[config.mk]
export PLATFORM = asap7
export DESIGN_NAME = fc_layer_engine_flat
export DESIGN_NICKNAME = d
export VERILOG_FILES = /design/src/rtl/fc_layer_engine_pkg.sv /design/src/rtl/fc_layer_engine_if.sv /design/src/rtl/fc_layer_engine_requant.sv /design/src/rtl/fc_layer_engine.sv /design/src/flat_wrapper.sv
export SDC_FILE = /design/constraint.sdc
export NUM_CORES = 1
export LEC_CHECK = 0
export BUFFER_PORTS_ARGS = -buffer_cell BUFx3_ASAP7_75t_R
export CORE_AREA = 1 1 23.4 23.6
export CORNER = WC
export CTS_BUF_LIST = BUFx8_ASAP7_75t_R
export CTS_CLUSTER_SIZE = 8
export DETAILED_ROUTE_END_ITERATION = 12
export DIE_AREA = 0 0 24.4 24.6
export GPL_ROUTABILITY_DRIVEN = 0
export PLACE_DENSITY = 0.57
export SETUP_SLACK_MARGIN = 50.0
export SYNTH_ARGS = -nofsm -noshare
export SYNTH_HDL_FRONTEND = slang
export SYNTH_HIERARCHICAL = 1
export SYNTH_MINIMUM_KEEP_SIZE = 0
export SYNTH_SLANG_ARGS = --single-unit
[constraint.sdc]
# times in ps, capacitances in fF
create_clock -name clk -period 3030 [get_ports clk]
set_clock_uncertainty 10 [all_clocks]
set_input_delay 606 -clock clk [delete_from_list [all_inputs] [get_ports clk]]
set_output_delay 606 -clock clk [all_outputs]
set_load 0.5 [all_outputs]
[src/rtl/fc_layer_engine_pkg.sv]
// fc_layer_engine_pkg: shared types, FSM states and int8 limits for the FC layer engine
package fc_layer_engine_pkg;
  typedef logic signed [7:0] int8_t;
  typedef logic signed [15:0] prod_t;
  typedef logic signed [31:0] acc_t;
  typedef enum logic [2:0] {S_IDLE, S_BIAS, S_MAC, S_DRAIN, S_WRITE, S_DONE} fc_state_e;
  localparam int8_t INT8_MAX = 8'sh7f;
  localparam int8_t INT8_MIN = 8'sh80;
  localparam acc_t ACC_MAX = 32'sd127;
  localparam acc_t ACC_MIN = -32'sd128;
endpackage

[src/rtl/fc_layer_engine_if.sv]
// fc_layer_engine_if: start/done handshake, memory read ports, output write port and argmax result
interface fc_layer_engine_if #(parameter int ADDR_W = 18);
  import fc_layer_engine_pkg::*;
  logic start, relu_en, busy, done, out_we;
  logic [ADDR_W-1:0] in_addr, w_addr, out_addr;
  int8_t in_data, w_data, out_data, max_val;
  logic [6:0] max_idx;
  modport master (input start, relu_en, in_data, w_data,
                  output busy, done, in_addr, w_addr, out_we, out_addr, out_data, max_idx, max_val);
  modport slave (output start, relu_en, in_data, w_data,
                 input busy, done, in_addr, w_addr, out_we, out_addr, out_data, max_idx, max_val);
endinterface

[src/rtl/fc_layer_engine_requant.sv]
// fc_layer_engine_requant: rounding arithmetic right shift, int8 saturation and optional ReLU
module fc_layer_engine_requant import fc_layer_engine_pkg::*; #(
  parameter int SHIFT = 7
) (
  input  acc_t  acc,
  input  logic  relu_en,
  output int8_t r
);
  localparam acc_t HALF = acc_t'(1) <<< (SHIFT - 1);
  acc_t sh;
  int8_t sat;
  always_comb begin
    sh = (acc + HALF) >>> SHIFT;
    sat = sh > ACC_MAX ? INT8_MAX : sh < ACC_MIN ? INT8_MIN : sh[7:0];
    r = relu_en && sat[7] ? '0 : sat;
  end
endmodule

[src/rtl/fc_layer_engine.sv]
// fc_layer_engine: int8 fully-connected layer, one MAC per cycle, requantized int8 outputs.
// Define FC_ARGMAX_EN to track the argmax of the written outputs.
module fc_layer_engine import fc_layer_engine_pkg::*; #(
  parameter int IN_LEN = 200,
  parameter int OUT_LEN = 53,
  parameter int ADDR_W = 18,
  parameter int SHIFT = 7
) (
  input logic clk,
  input logic reset,
  fc_layer_engine_if.master bus
);
  localparam logic [ADDR_W-1:0] BIAS_BASE = ADDR_W'(OUT_LEN * IN_LEN);
  localparam logic [ADDR_W-1:0] IN_STEP = ADDR_W'(IN_LEN);
  localparam logic [ADDR_W-1:0] LAST_I = ADDR_W'(IN_LEN - 1);
  localparam logic [ADDR_W-1:0] LAST_O = ADDR_W'(OUT_LEN - 1);
  fc_state_e state, state_n;
  logic [ADDR_W-1:0] i, i_n, o, o_n, row, row_n, in_addr_q, in_addr_n, w_addr_q, w_addr_n;
  logic relu_q, bias_v, mac_v, we, go;
  acc_t acc;
  prod_t prod;
  int8_t r;
  assign go = state == S_IDLE && bus.start;
  assign we = state == S_WRITE;
  assign prod = bus.in_data * bus.w_data;
  // addresses are computed for the state being entered so they can be registered
  always_comb begin
    state_n = state == S_IDLE ? (bus.start ? S_BIAS : S_IDLE) :
              state == S_BIAS ? S_MAC :
              state == S_MAC ? (i == LAST_I ? S_DRAIN : S_MAC) :
              state == S_DRAIN ? S_WRITE :
              state == S_WRITE ? (o == LAST_O ? S_DONE : S_BIAS) : S_IDLE;
    i_n = state == S_MAC ? i + ADDR_W'(1) : '0;
    o_n = we ? o + ADDR_W'(1) : state == S_IDLE ? '0 : o;
    row_n = we ? row + IN_STEP : state == S_IDLE ? '0 : row;
    in_addr_n = state_n == S_MAC ? i_n : '0;
    w_addr_n = state_n == S_BIAS ? BIAS_BASE + o_n : state_n == S_MAC ? row_n + i_n : '0;
  end
  always_ff @(posedge clk) begin
    if (reset) begin
      state <= S_IDLE;
      i <= '0;
      o <= '0;
      row <= '0;
      in_addr_q <= '0;
      w_addr_q <= '0;
      relu_q <= 1'b0;
      bias_v <= 1'b0;
      mac_v <= 1'b0;
      acc <= '0;
    end else begin
      state <= state_n;
      i <= i_n;
      o <= o_n;
      row <= row_n;
      in_addr_q <= in_addr_n;
      w_addr_q <= w_addr_n;
      relu_q <= go ? bus.relu_en : relu_q;
      bias_v <= state == S_BIAS;
      mac_v <= state == S_MAC;
      acc <= bias_v ? acc_t'(bus.w_data) <<< SHIFT : mac_v ? acc + acc_t'(prod) : acc;
    end
  end
  fc_layer_engine_requant #(.SHIFT(SHIFT)) u_requant (.acc(acc), .relu_en(relu_q), .r(r));
  assign bus.busy = state != S_IDLE && state != S_DONE;
  assign bus.done = state == S_DONE;
  assign bus.out_we = we;
  assign bus.out_addr = we ? o : '0;
  assign bus.out_data = we ? r : '0;
  assign bus.in_addr = in_addr_q;
  assign bus.w_addr = w_addr_q;
`ifdef FC_ARGMAX_EN
  logic [6:0] max_idx_q;
  int8_t max_val_q;
  // strict compare keeps the lowest index on ties
  always_ff @(posedge clk) begin
    if (reset || go) begin
      max_idx_q <= '0;
      max_val_q <= INT8_MIN;
    end else if (we && r > max_val_q) begin
      max_idx_q <= o[6:0];
      max_val_q <= r;
    end
  end
  assign bus.max_idx = max_idx_q;
  assign bus.max_val = max_val_q;
`else
  assign bus.max_idx = '0;
  assign bus.max_val = INT8_MIN;
`endif
endmodule

[src/flat_wrapper.sv]
// flat-port wrapper written by rule: the top's interface ports become plain ports
module fc_layer_engine_flat import fc_layer_engine_pkg::*;
#(
  parameter int IN_LEN = 200,
  parameter int OUT_LEN = 53,
  parameter int ADDR_W = 18,
  parameter int SHIFT = 7
)
  (clk, reset, bus_start, bus_relu_en, bus_in_data, bus_w_data, bus_busy, bus_done, bus_in_addr, bus_w_addr, bus_out_we, bus_out_addr, bus_out_data, bus_max_idx, bus_max_val);
  fc_layer_engine_if #(.ADDR_W(ADDR_W)) bus_i ();
  input logic clk;
  input logic reset;
  input wire logic [$bits(bus_i.start)-1:0] bus_start;
  input wire logic [$bits(bus_i.relu_en)-1:0] bus_relu_en;
  input wire logic [$bits(bus_i.in_data)-1:0] bus_in_data;
  input wire logic [$bits(bus_i.w_data)-1:0] bus_w_data;
  output wire logic [$bits(bus_i.busy)-1:0] bus_busy;
  output wire logic [$bits(bus_i.done)-1:0] bus_done;
  output wire logic [$bits(bus_i.in_addr)-1:0] bus_in_addr;
  output wire logic [$bits(bus_i.w_addr)-1:0] bus_w_addr;
  output wire logic [$bits(bus_i.out_we)-1:0] bus_out_we;
  output wire logic [$bits(bus_i.out_addr)-1:0] bus_out_addr;
  output wire logic [$bits(bus_i.out_data)-1:0] bus_out_data;
  output wire logic [$bits(bus_i.max_idx)-1:0] bus_max_idx;
  output wire logic [$bits(bus_i.max_val)-1:0] bus_max_val;
  assign bus_i.start = bus_start;
  assign bus_i.relu_en = bus_relu_en;
  assign bus_i.in_data = bus_in_data;
  assign bus_i.w_data = bus_w_data;
  assign bus_busy = bus_i.busy;
  assign bus_done = bus_i.done;
  assign bus_in_addr = bus_i.in_addr;
  assign bus_w_addr = bus_i.w_addr;
  assign bus_out_we = bus_i.out_we;
  assign bus_out_addr = bus_i.out_addr;
  assign bus_out_data = bus_i.out_data;
  assign bus_max_idx = bus_i.max_idx;
  assign bus_max_val = bus_i.max_val;
  fc_layer_engine #(.IN_LEN(IN_LEN), .OUT_LEN(OUT_LEN), .ADDR_W(ADDR_W), .SHIFT(SHIFT)) u_core (.clk(clk), .reset(reset), .bus(bus_i));
endmodule
==> Yosys cells after proc, flatten, opt, wreduce, memory -nomap -nowiden <==
Cells that the tools add are included.
Widths: inputs -> output; s select.
{ "totals": {"latch_bits": 0, "memories": 0, "regBits": 128, "rom_bits": 0, "elab_cells": 62, "input_bits": 20, "ram_bits": 0} }
{ "op_classes": {"order_cmp": 2, "n_div": 0, "n_mux": 22, "reduce_logical": 8, "n_shift": 0, "bitwise_logic": 1, "eq_ne": 10, "addsub": 7, "n_mul": 1} }
{ "ops": {"columns": ["cell", "count"], "rows": [
  ["$mux 18", 8],
  ["$mux 32", 2],
  ["$add 18x1->18 const B", 2],
  ["$add 32x16->32", 1],
  ["$add 32x8->32 const B", 1],
  ["$mux 8", 4],
  ["$gt 25x8->1 const B", 1],
  ["$lt 25x8->1 const B", 1],
  ["$add 14x18->18 const A", 1],
  ["$add 18x18->18", 1],
  ["$add 18x8->18 const B", 1],
  ["$eq 18x6->1 const B", 1],
  ["$eq 18x8->1 const B", 1],
  ["$mux 3", 6],
  ["$mul 8x8->16", 1],
  ["$eq 3x2->1 const B", 3],
  ["$eq 3x1->1 const B", 2],
  ["$eq 3x3->1 const B", 2],
  ["$reduce_or 2->1", 2],
  ["$logic_and 1x1->1", 3],
  ["$logic_not 3->1", 1],
  ["$ne 3x3->1 const B", 1],
  ["$reduce_bool 3->1", 1],
  ["$mux 1", 2],
  ["other kinds (2)", 2]
]} }

==> Logic depth before layout (Yosys ltp) <==
Gate-level depths: netlist of run 1.
{ "logic_depth": {"depth_word": 10, "mapped_depth": 24, "ltp_nobuf": 22} }

==> Hierarchy <==
Netlist of run 1, hierarchy kept.
{ "by_module_without_submodules": {"columns": ["mod", "seq_area_each_um2", "cells_per_inst", "instances", "area_per_inst_um2"], "rows": [
  ["fc_layer_engine", 37.325, 1626, 1, 195.401],
  ["fc_layer_engine_requant", 0.000, 116, 1, 13.253]
]} }

==> Least setup slack after synthesis of run 1 <==
OpenSTA, ideal clock, no wires.
{ "synth_path": {"kind": "in2reg", "startpoint": "in bus_w_data[4]", "endpoint": "reg u_core.acc[22]", "arrival_ps": 1924.3, "required_time_ps": 3011.5, "path_stages": 22, "n_path_buf": 2, "setup_slack_ps": 1087.2, "cell_sequence": "BUFx2 -> MAJx2 -> NAND2x1 -> INVx1 -> FAx1 -> INVx1 -> FAx1 -> INVx1 -> FAx1 -> XNOR2x2 -> XNOR2x2 -> NAND2x1 -> OA222x2 -> OR2x2 -> OA21x2 -> OA31x2 -> OA21x2 -> OAI21x1 -> XNOR2x2 -> AO21x1 -> OA211x2 -> BUFx2"} }
{ "synth_between": {"elab_chain_cells": 4} }
{ "synth_lines": {"columns": ["element", "line", "text"], "rows": [
  ["start: declaration", "flat_wrapper.sv:16", "input wire logic [$bits(bus_i.w_data)-1:0] bus_w_data;"],
  ["$mul 8x8->16", "fc_layer_engine.sv:25", "assign prod = bus.in_data * bus.w_data;"],
  ["$add 32x16->32", "fc_layer_engine.sv:61", "acc <= bias_v ? acc_t'(bus.w_data) <<< SHIFT : mac_v ? acc + acc_t'(prod) : acc;"],
  ["$mux 32 (2 in a row)", "fc_layer_engine.sv:61", null],
  ["end signal: assignment", "fc_layer_engine.sv:61", null],
  ["end: declaration", "fc_layer_engine.sv:20", "acc_t acc;"]
]} }
No other way between the ends. The select of a mux whose other input is x is not followed.
A chain may end at the register's enable or synchronous reset.

==> Worst setup path in the final report of run 1 <==
{ "layout_path": {"startpoint": "in bus_w_data[4]", "endpoint": "reg u_core.acc[31]"} }
The elaborated chain is that of the path after synthesis.

==> results of run 1 <==
sequential cells by signal, summed over array words and instances, names as in the netlist:
register / count
u_core/mac_v: 1
u_core/bus.w_addr: 18
u_core/relu_q: 1
u_core/acc: 32
u_core/row: 18
u_core/bias_v: 1
u_core/i: 18
u_core/bus.in_addr: 18
u_core/o: 18
u_core/state: 3
stage by stage:
step                total power, uW  hold WS (ps)  setup WS (ps)  cell area (sq um)
finish                        308.2         74.20           1188              216.4
global placement              273.9         73.84           1106              212.1
global route                  320.4         77.27           1143              216.4
detailed placement            275.3         74.24           1091              212.1
CTS                           308.9         75.08           1189              216.4
floorplan                     258.8         70.99           1087              209.1
routing by layer:
layer | wire (microns) | up-vias
M3 | 2177 | 558
M5 | 66 | 2
M4 | 252 | 70
M7 | 0 | -
M6 | 0 | 0
M2 | 1850 | 7958
M1 | - | 5520
final timing paths:
kind,cells after the start,end,start
max,23,u_core/acc[31],bus_w_data[4]
max reg2reg,19,u_core/acc[31],u_core/acc[11]
min reg2reg,1,u_core/row[2],u_core/row[2]
min,1,u_core/row[2],u_core/row[2]
power by group:
part	internal, uW	leakage [uW]	switching, uW	total (uW)
clock network	17.3	0.0771	17.0	34.4
logic	121	2.29	106	229
registers	42.4	0.326	1.67	44.3
worst max-delay path: stages:
cell and delay [ps]:
BUFx3 40, MAJx2 53, NAND2x1 15, BUFx2 105, INVx1 137, FAx1 92, INVx1 33, FAx1 61
INVx1 32, FAx1 130, BUFx2 58, XNOR2x2 55, OR3x1 46, AND3x1 32, OR5x1 72, AO21x1 38
AND3x1 33, OA31x2 45, OA31x2 47, OA21x2 41, OA211x2 49, XNOR2x2 43, OAI22x1 20
layout make-up:
cell class	instances	area share
inverter	218	0.04420
tie	15	0.003032
sequential	128	0.1725
clock buffer	18	0.01456
clock inverter	14	0.005256
tap	166	0.02237
multi-input combinational	1258	0.6997
timing repair buffer	97	0.03841
==> results.tsv, run 1 <==
metric	value	unit
outcome	complete, no violations	
routed_wl	4347	microns
hold_class	reg2reg	
ys_warn_count	34	
clock-sinks	128	
synth_cells	1740	
drv_slew	0	
power_density	1424	nW/um^2
setup_viol	0	
seq_area	37.32	sq um
dp_cells	1882	
grt_pass1_wl	6744	microns
finalCritPeriodShare	0.6079	
startpoint_type	primary input	
grtUsageTotal	0.08780	
slew_headroom	0.1114	
grt_max_degree	39	
fillers	2592	
cp_data_required_time	3082	ps
final_common_cell	INVx1	
htreeDepth	4	
top_usage_layer	M2	
cts_inserted_buffers	17	
coreArea	501.0	sq um
ir_drop	443.7	uV
layout_common_cells	219 x INVx1, 143 x XNOR2x2, 128 x DFFHQNx1, 118 x NAND2x1, 107 x AND2x2	
crit_type	in2reg	
multi_input_area	151.4	sq um
die_w	24.40	microns
root_buffer	BUFx8	
cts_setup_buffers	0	
num_antenna_cells	0	
use_m3	0.1804	
setup_tns	0	ps
grt_overflow_total	0	
endpoint_kind	register	
drc	0	
die_h	24.60	microns
io_pins	100	
cts_buffer_depth	2	
cts_resized	0	
cts.clk_slew.worst_paths	24	ps
cap_violations	0	
clkLatencyLatePin	95	ps
firstDrtPassIters	4	
grt_use_m2	0.2133	
drt_iter0_drc	363	
port_buffers	84	
power_leakage	2.697	uW
start_util	0.4163	
grt_setup_unrepaired	false	
avgRoutedWirePerCell	2.271	microns
syn_avg_cell_area	0.1199	sq um
cts_tree	built	
period_needed	1842	ps
final_cells	1914	
synth_area	208.6	sq um
rows	83	
drive_above_1_share	0.4085	
die_area	600.2	sq um
worst_pin_slew	284.3	ps
reg2reg_setup_slack	1845	ps
crit_arrival	1894	ps
crit_fanout	14	
nets	1834	
vias	14110	
area_growth	3.740	%
fmax	0.5429	GHz
hold_viol	0	
fin_util	0.4319	
grt_pass1_vias	13090	
final_antenna_net_count	0	
hold_buffers	0	
vias_per_cell	7.371	
place_hpwl	3536	microns
grt_use_m4	0.01774	
Note: power is estimated with default switching activity, not from simulation.
==> inputs of run 2 (changes only) <==
- clock period: 3030 -> 1696 ps (I/O delays scaled with it)
==> results.tsv, run 2 (synthesized netlist as in run 1, its figures left out) <==
metric	value	unit	change
largest_reg_flops	32		unchanged
grt_pass1_wl	6728	microns	-0.24%
rows	83		unchanged
crit_fanout	31		+17
finalCritPeriodShare	0.9066		
crit_arrival	1590	ps	-304 ps
num_antenna_cells	0		unchanged
cts_inserted_buffers	17		unchanged
firstDrtPassIters	3		-1
r2r-start	u_core/acc[12]		
layout_common_cells	216 x INVx1, 143 x XNOR2x2, 128 x DFFHQNx1, 118 x NAND2x1, 107 x AND2x2		
cts.clk_slew.worst_paths	24	ps	about the same
hold_class	reg2reg		
nets	1837		+0.16%
final_common_cell	INVx1		
slew_headroom	0.1773		+0.06585
multi_input_area	151.4	sq um	unchanged
drv_slew	0		unchanged
die_h	24.60	microns	unchanged
fin_util	0.4320		about the same
drive_above_1_share	0.4105		+0.002053
routed_wl	4316	microns	-0.71%
final_area	216.4	sq um	about the same
period_needed	1538	ps	
fmax	0.6504	GHz	
grt_overflow_total	0		unchanged
outcome	complete, no violations		
vias_per_cell	7.310		-0.82%
cp_data_required_time	1749	ps	-1334 ps
dp_slack	60.74	ps	-1030 ps
grt_pass1_vias	13080		-0.12%
setup_slack	158.5	ps	-1030 ps
final_antenna_net_count	0		unchanged
ir_drop	813.4	uV	+83%
reg2reg_to	u_core/acc[31]		
htreeDepth	4		unchanged
hold_buffers	0		unchanged
crit_type	in2reg		
grt_max_degree	42		+7.7%
fillers	2570		-0.85%
drc	0		unchanged
top_register	u_core/acc		
seq_area	37.32	sq um	unchanged
vias	14000		-0.77%
power_leakage	2.699	uW	about the same
worst_pin_slew	263.3	ps	-21.07 ps
whs	74.93	ps	+0.7309 ps
grtUsageTotal	0.08703		-0.0007657
startpoint_type	primary input		
cts_resized	0		unchanged
startpoint	bus_w_data[1]		
cap_violations	0		unchanged
cts_tree	built		
clock-sinks	128		unchanged
setup_tns	0	ps	unchanged
ff2ff_path_depth	19		unchanged
power_density	2529	nW/um^2	+78%
endpoint_kind	register		
avgRoutedWirePerCell	2.254	microns	-0.76%
cts_setup_buffers	0		unchanged
cts_buffer_depth	2		unchanged
reg2reg_setup_slack	479	ps	-1367 ps
io_pins	100		unchanged
grt_setup_unrepaired	false		
dpl_cell_area	212.3	sq um	+0.12%
port_buffers	84		unchanged
critPathCapture	u_core/acc[31]		
die_area	600.2	sq um	unchanged
clkLatencyLatePin	94	ps	about the same
area_growth	3.768	%	about the same
die_w	24.40	microns	unchanged
start_util	0.4163		unchanged
root_buffer	BUFx8		
hold_viol	0		unchanged
place_hpwl	3499	microns	-1.0%
setup_viol	0		unchanged
drt_iter0_drc	266		-27%
coreArea	501.0	sq um	unchanged
[run 2: cell count changes in the layout (fill, tap and decap cells not counted), sizes merged]
| cell | delta |
|---|---|
| BUF | +2 |
| INV | -1 |
[run 2: report_power, final]
part / total, uW / switching [uW] / leakage [uW] / internal, uW
sequential: 79.0 / 3.01 / 0.326 / 75.7
clock: 59.5 / 30.0 / 0.0741 / 29.5
combinational: 409 / 190 / 2.30 / 216
[run 2: per-stage QoR]
stage               std cells  total power (uW)
CTS                      1915             548.5
detailed placement       1885             490.0
finish                   1915             547.3
floorplan                1753             460.2
global route             1915             568.7
global placement         1885             487.3
[run 2: worst max-delay path: stages]
cell	delay (ps)
BUFx3	50
XOR2x2	71
NAND2x1	58
BUFx3	95
XNOR2x2	80
FAx1	62
INVx1	31
FAx1	66
INVx1	33
FAx1	171
OR4x1	84
NAND2x1	24
OAI21x1	25
OR5x1	71
AO21x1	35
AND3x1	35
OA31x2	47
OA31x2	45
OA21x2	42
OA211x2	50
XNOR2x2	43
OAI22x1	20
[run 2: per-layer routing]
layer | GRT usage | vias up | wire length, microns
M7 | 0 | - | 0
M6 | 0 | 0 | 0
M5 | 0.01177 | 0 | 49
M4 | 0.01670 | 63 | 209
M3 | 0.1822 | 489 | 2219
M2 | 0.2100 | 7925 | 1837
M1 | - | 5522 | -
[run 2: worst min-delay path by stage]
stage	from	end	slack [ps]	cells past startpoint
CTS	u_core/row[2]	u_core/row[2]	75	1
global placement	u_core/row[2]	u_core/row[2]	74	1
global route	u_core/row[2]	u_core/row[2]	78	1
finish	u_core/row[2]	u_core/row[2]	75	1
floorplan	u_core/row[1]	u_core/row[1]	71	1
detailed placement	u_core/row[2]	u_core/row[2]	74	1
[run 2: final cells by class]
cell class,instances,area share
multi-input cells,1258,0.6995
tie cells,15,0.003032
clock buffers,17,0.01374
inverters,218,0.04426
well taps,166,0.02237
repair buffers,100,0.03948
clock inverters,13,0.005187
flip-flops and latches,128,0.1725
==> inputs of run 3 (changes only) <==
--- a/config.mk
+++ b/config.mk
@@ -6,13 +6,14 @@
 export NUM_CORES = 1
 export LEC_CHECK = 0
+export ABC_AREA = 1
 export BUFFER_PORTS_ARGS = -buffer_cell BUFx3_ASAP7_75t_R
-export CORE_AREA = 1 1 23.4 23.6
+export CORE_AREA = 1 1 24.7 24.9
 export CORNER = WC
 export CTS_BUF_LIST = BUFx8_ASAP7_75t_R
 export CTS_CLUSTER_SIZE = 8
 export DETAILED_ROUTE_END_ITERATION = 12
-export DIE_AREA = 0 0 24.4 24.6
+export DIE_AREA = 0 0 25.7 25.9
 export GPL_ROUTABILITY_DRIVEN = 0
-export PLACE_DENSITY = 0.57
+export PLACE_DENSITY = 0.56
 export SETUP_SLACK_MARGIN = 50.0
 export SYNTH_ARGS = -nofsm -noshare
==> constraint.sdc (replaced) <==
# times in ps, capacitances in fF
create_clock -name clk -period 1696 [get_ports clk]
set_clock_uncertainty 10 [all_clocks]
set_input_delay 424 -clock clk [delete_from_list [all_inputs] [get_ports clk]]
set_output_delay 424 -clock clk [all_outputs]
set_load 0.5 [all_outputs]
==> results.tsv, run 3 <==
metric	value	unit	change
whs	83.86	ps	+8.926 ps
firstDrtPassIters	4		+1
top_register	u_core/acc		
num_antenna_cells	0		unchanged
hold_buffers	0		unchanged
yosysSeqAreaShare	0.1598		
worst_pin_slew	273.6	ps	+10.35 ps
grt_overflow_total	0		unchanged
final_area	245.3	sq um	+13%
htreeDepth	4		unchanged
vias	16620		+19%
layout_common_cells	387 x INVx1, 264 x NAND2x1, 188 x NOR2x1, 171 x AOI21x1, 147 x OAI21x1		
vias_per_cell	6.961		-4.8%
synth-seq-cells	128		
startpoint_type	primary input		
drt_iter0_drc	247		-7.1%
clock-sinks	128		unchanged
place_hpwl	4065	microns	+16%
synth.top_cells.by_count	388 x INVx1, 264 x NAND2x1, 188 x NOR2x1		
synthTopCellsByArea	DFFHQNx1 16%, NAND2x1 9.9%, AOI21x1 8.5%		
fmax	0.6847	GHz	+5.3%
final_common_cell	INVx1		
yosys.area.top_type	DFFHQNx1		
final_antenna_net_count	0		unchanged
power_density	1977	nW/um^2	-22%
async_flop_share	0		
drive_above_1_share	0.2384		-0.1722
grt_setup_unrepaired	false		
finalPower	484.9	uW	-11%
synth_area	233.6	sq um	+12%
ys_dominant_reg_cell	DFFHQNx1		
power_leakage	2.929	uW	+8.5%
cp_slowest_cell	FAx1		
cts_setup_buffers	0		unchanged
crit_path_frequent_cell	AOI21x1		
avgRoutedWirePerCell	2.066	microns	-8.3%
grt_max_degree	45		+7.1%
syn_avg_cell_area	0.1083	sq um	-9.6%
area_growth	5.044	%	
nets	2297		+25%
period_needed	1460	ps	-77.04 ps
crit_family	simple AND/OR/NAND/NOR gates		
yosysUniqueCellTypes	40		
synth_cells	2156		+24%
cpPeakStageDelay	213	ps	+42 ps
rows	88		+6.0%
routed_wl	4932	microns	+14%
ir_drop	1015	uV	+25%
outcome	complete, no violations		
fillers	3007		+17%
grtUsageTotal	0.09044		+0.003408
die_w	25.70	microns	+5.3%
min-delay-start	u_core/row[0]		
hold_class	reg2reg		
finalCritPeriodShare	0.8611		-0.04543
wl_m4	279	microns	+33%
largest_reg_flops	32		unchanged
crit_type	in2reg		
cts_buffer_depth	2		unchanged
wl_m3	2507	microns	+13%
slew_headroom	0.1449		-0.03236
drv_slew	0		unchanged
cts_resized	0		unchanged
setup_viol	0		unchanged
die_h	25.90	microns	+5.3%
hold_viol	0		unchanged
synth_top_area_share	0.1598		
r2r-start	u_core/acc[6]		
drc	0		unchanged
startpoint	bus_in_data[7]		
clkLatencyLatePin	99	ps	+5 ps
cap_violations	0		unchanged
root_buffer	BUFx8		
crit_chain	BUFx3 -> INVx2 -> AO21x1 -> AO21x2 -> BUFx3 -> XOR2x2 -> FAx1 -> INVx1 -> NOR3x1 -> NOR2x1 -> AOI21x1 -> NAND2x1 -> AOI21x1 -> NOR2x1 -> NOR2x1 -> NAND2x1 -> OAI21x1 -> NOR2x1 -> AOI21x1 -> AOI21x1 -> NAND2x1 -> AOI21x1		
crit_arrival	1515	ps	-76 ps
grt_pass1_vias	15730		+20%
wirelength_m2	2059	microns	+12%
crit_buf_inv	4		unchanged
port_buffers	84		unchanged
start_util	0.4156		-0.0007005
cts_inserted_buffers	17		unchanged
grt_pass1_wl	7847	microns	+17%
die_area	665.6	sq um	+11%
setup_tns	0	ps	unchanged
cp_data_required_time	1750	ps	about the same
yosysMostFrequentCell	INVx1		
endpoint_kind	register		
coreArea	562.0	sq um	+12%
ys_warn_count	34		unchanged
io_pins	100		unchanged
cts.clk_slew.worst_paths	24	ps	about the same
crit_fanout	35		+13%
cts_tree	built		
dpl_cell_area	240.7	sq um	+13%
[run 3: final timing paths]
check	end	cells past startpoint	slack [ps]
worst max-delay path	u_core/acc[29]	22	236
worst max register to register	u_core/acc[30]	22	614
worst min-delay path	u_core/row[0]	2	84
worst min register to register	u_core/row[0]	2	84
[run 3: cell families (layout without fill, tap and decap cells)]
kind of cell / count (synthesis) / in the layout / share of synthesized area
compound gates: 509 / 509 / 0.2400
buf+inv: 494 / 536 / 0.1079
simple gates: 830 / 830 / 0.3448
flops: 128 / 128 / 0.1598
xor+xnor: 111 / 111 / 0.07641
fa+ha+maj: 82 / 82 / 0.07073
other cells: 2 / 15 / 0.0003746
[run 3: per-stage QoR]
step / cells / utilization / setup WS, ps
floorplan: 2169 / - / 155.2
global placement: 2355 / 0.4284 / 163.7
detailed placement: 2355 / 0.4284 / 148.3
CTS: 2387 / 0.4366 / 243.5
global route: 2387 / 0.4366 / 195.7
finish: 2387 / 0.4366 / 235.5
[run 3: area by class of cell]
class                      instances  area [sq um]  area share
tap                              176         5.132     0.02092
inverter                         397         17.54     0.07149
timing repair buffer             107         9.127     0.03720
clock inverter                    13         1.268    0.005170
multi-input combinational       1532         171.0      0.6969
clock buffer                      19         3.324     0.01355
sequential                       128         37.32      0.1521
tie                               15        0.6561    0.002674
[run 3: worst min-delay path, stage by stage, from the launching register on]
cell	delay (ps)
DFFHQNx1	72
INVx1	18
AND3x1	25
[run 3: power by group]
| part | total, uW | internal, uW | leakage, uW | switching (uW) |
|---|---|---|---|---|
| combinational | 345 | 138 | 2.52 | 204 |
| clock | 63.5 | 32.3 | 0.0791 | 31.2 |
| sequential | 76.6 | 74.4 | 0.326 | 1.84 |
[run 3: metal layers]
metal | track usage | vias to the layer above | share of wire
M6 | 0 | 0 | 0
M5 | 0.01671 | 0 | 0.017
M7 | 0 | - | 0
M3 | 0.1905 | 578 | 0.51
M4 | 0.01661 | 90 | 0.057
M1 | - | 6672 | -
M2 | 0.2127 | 9277 | 0.42
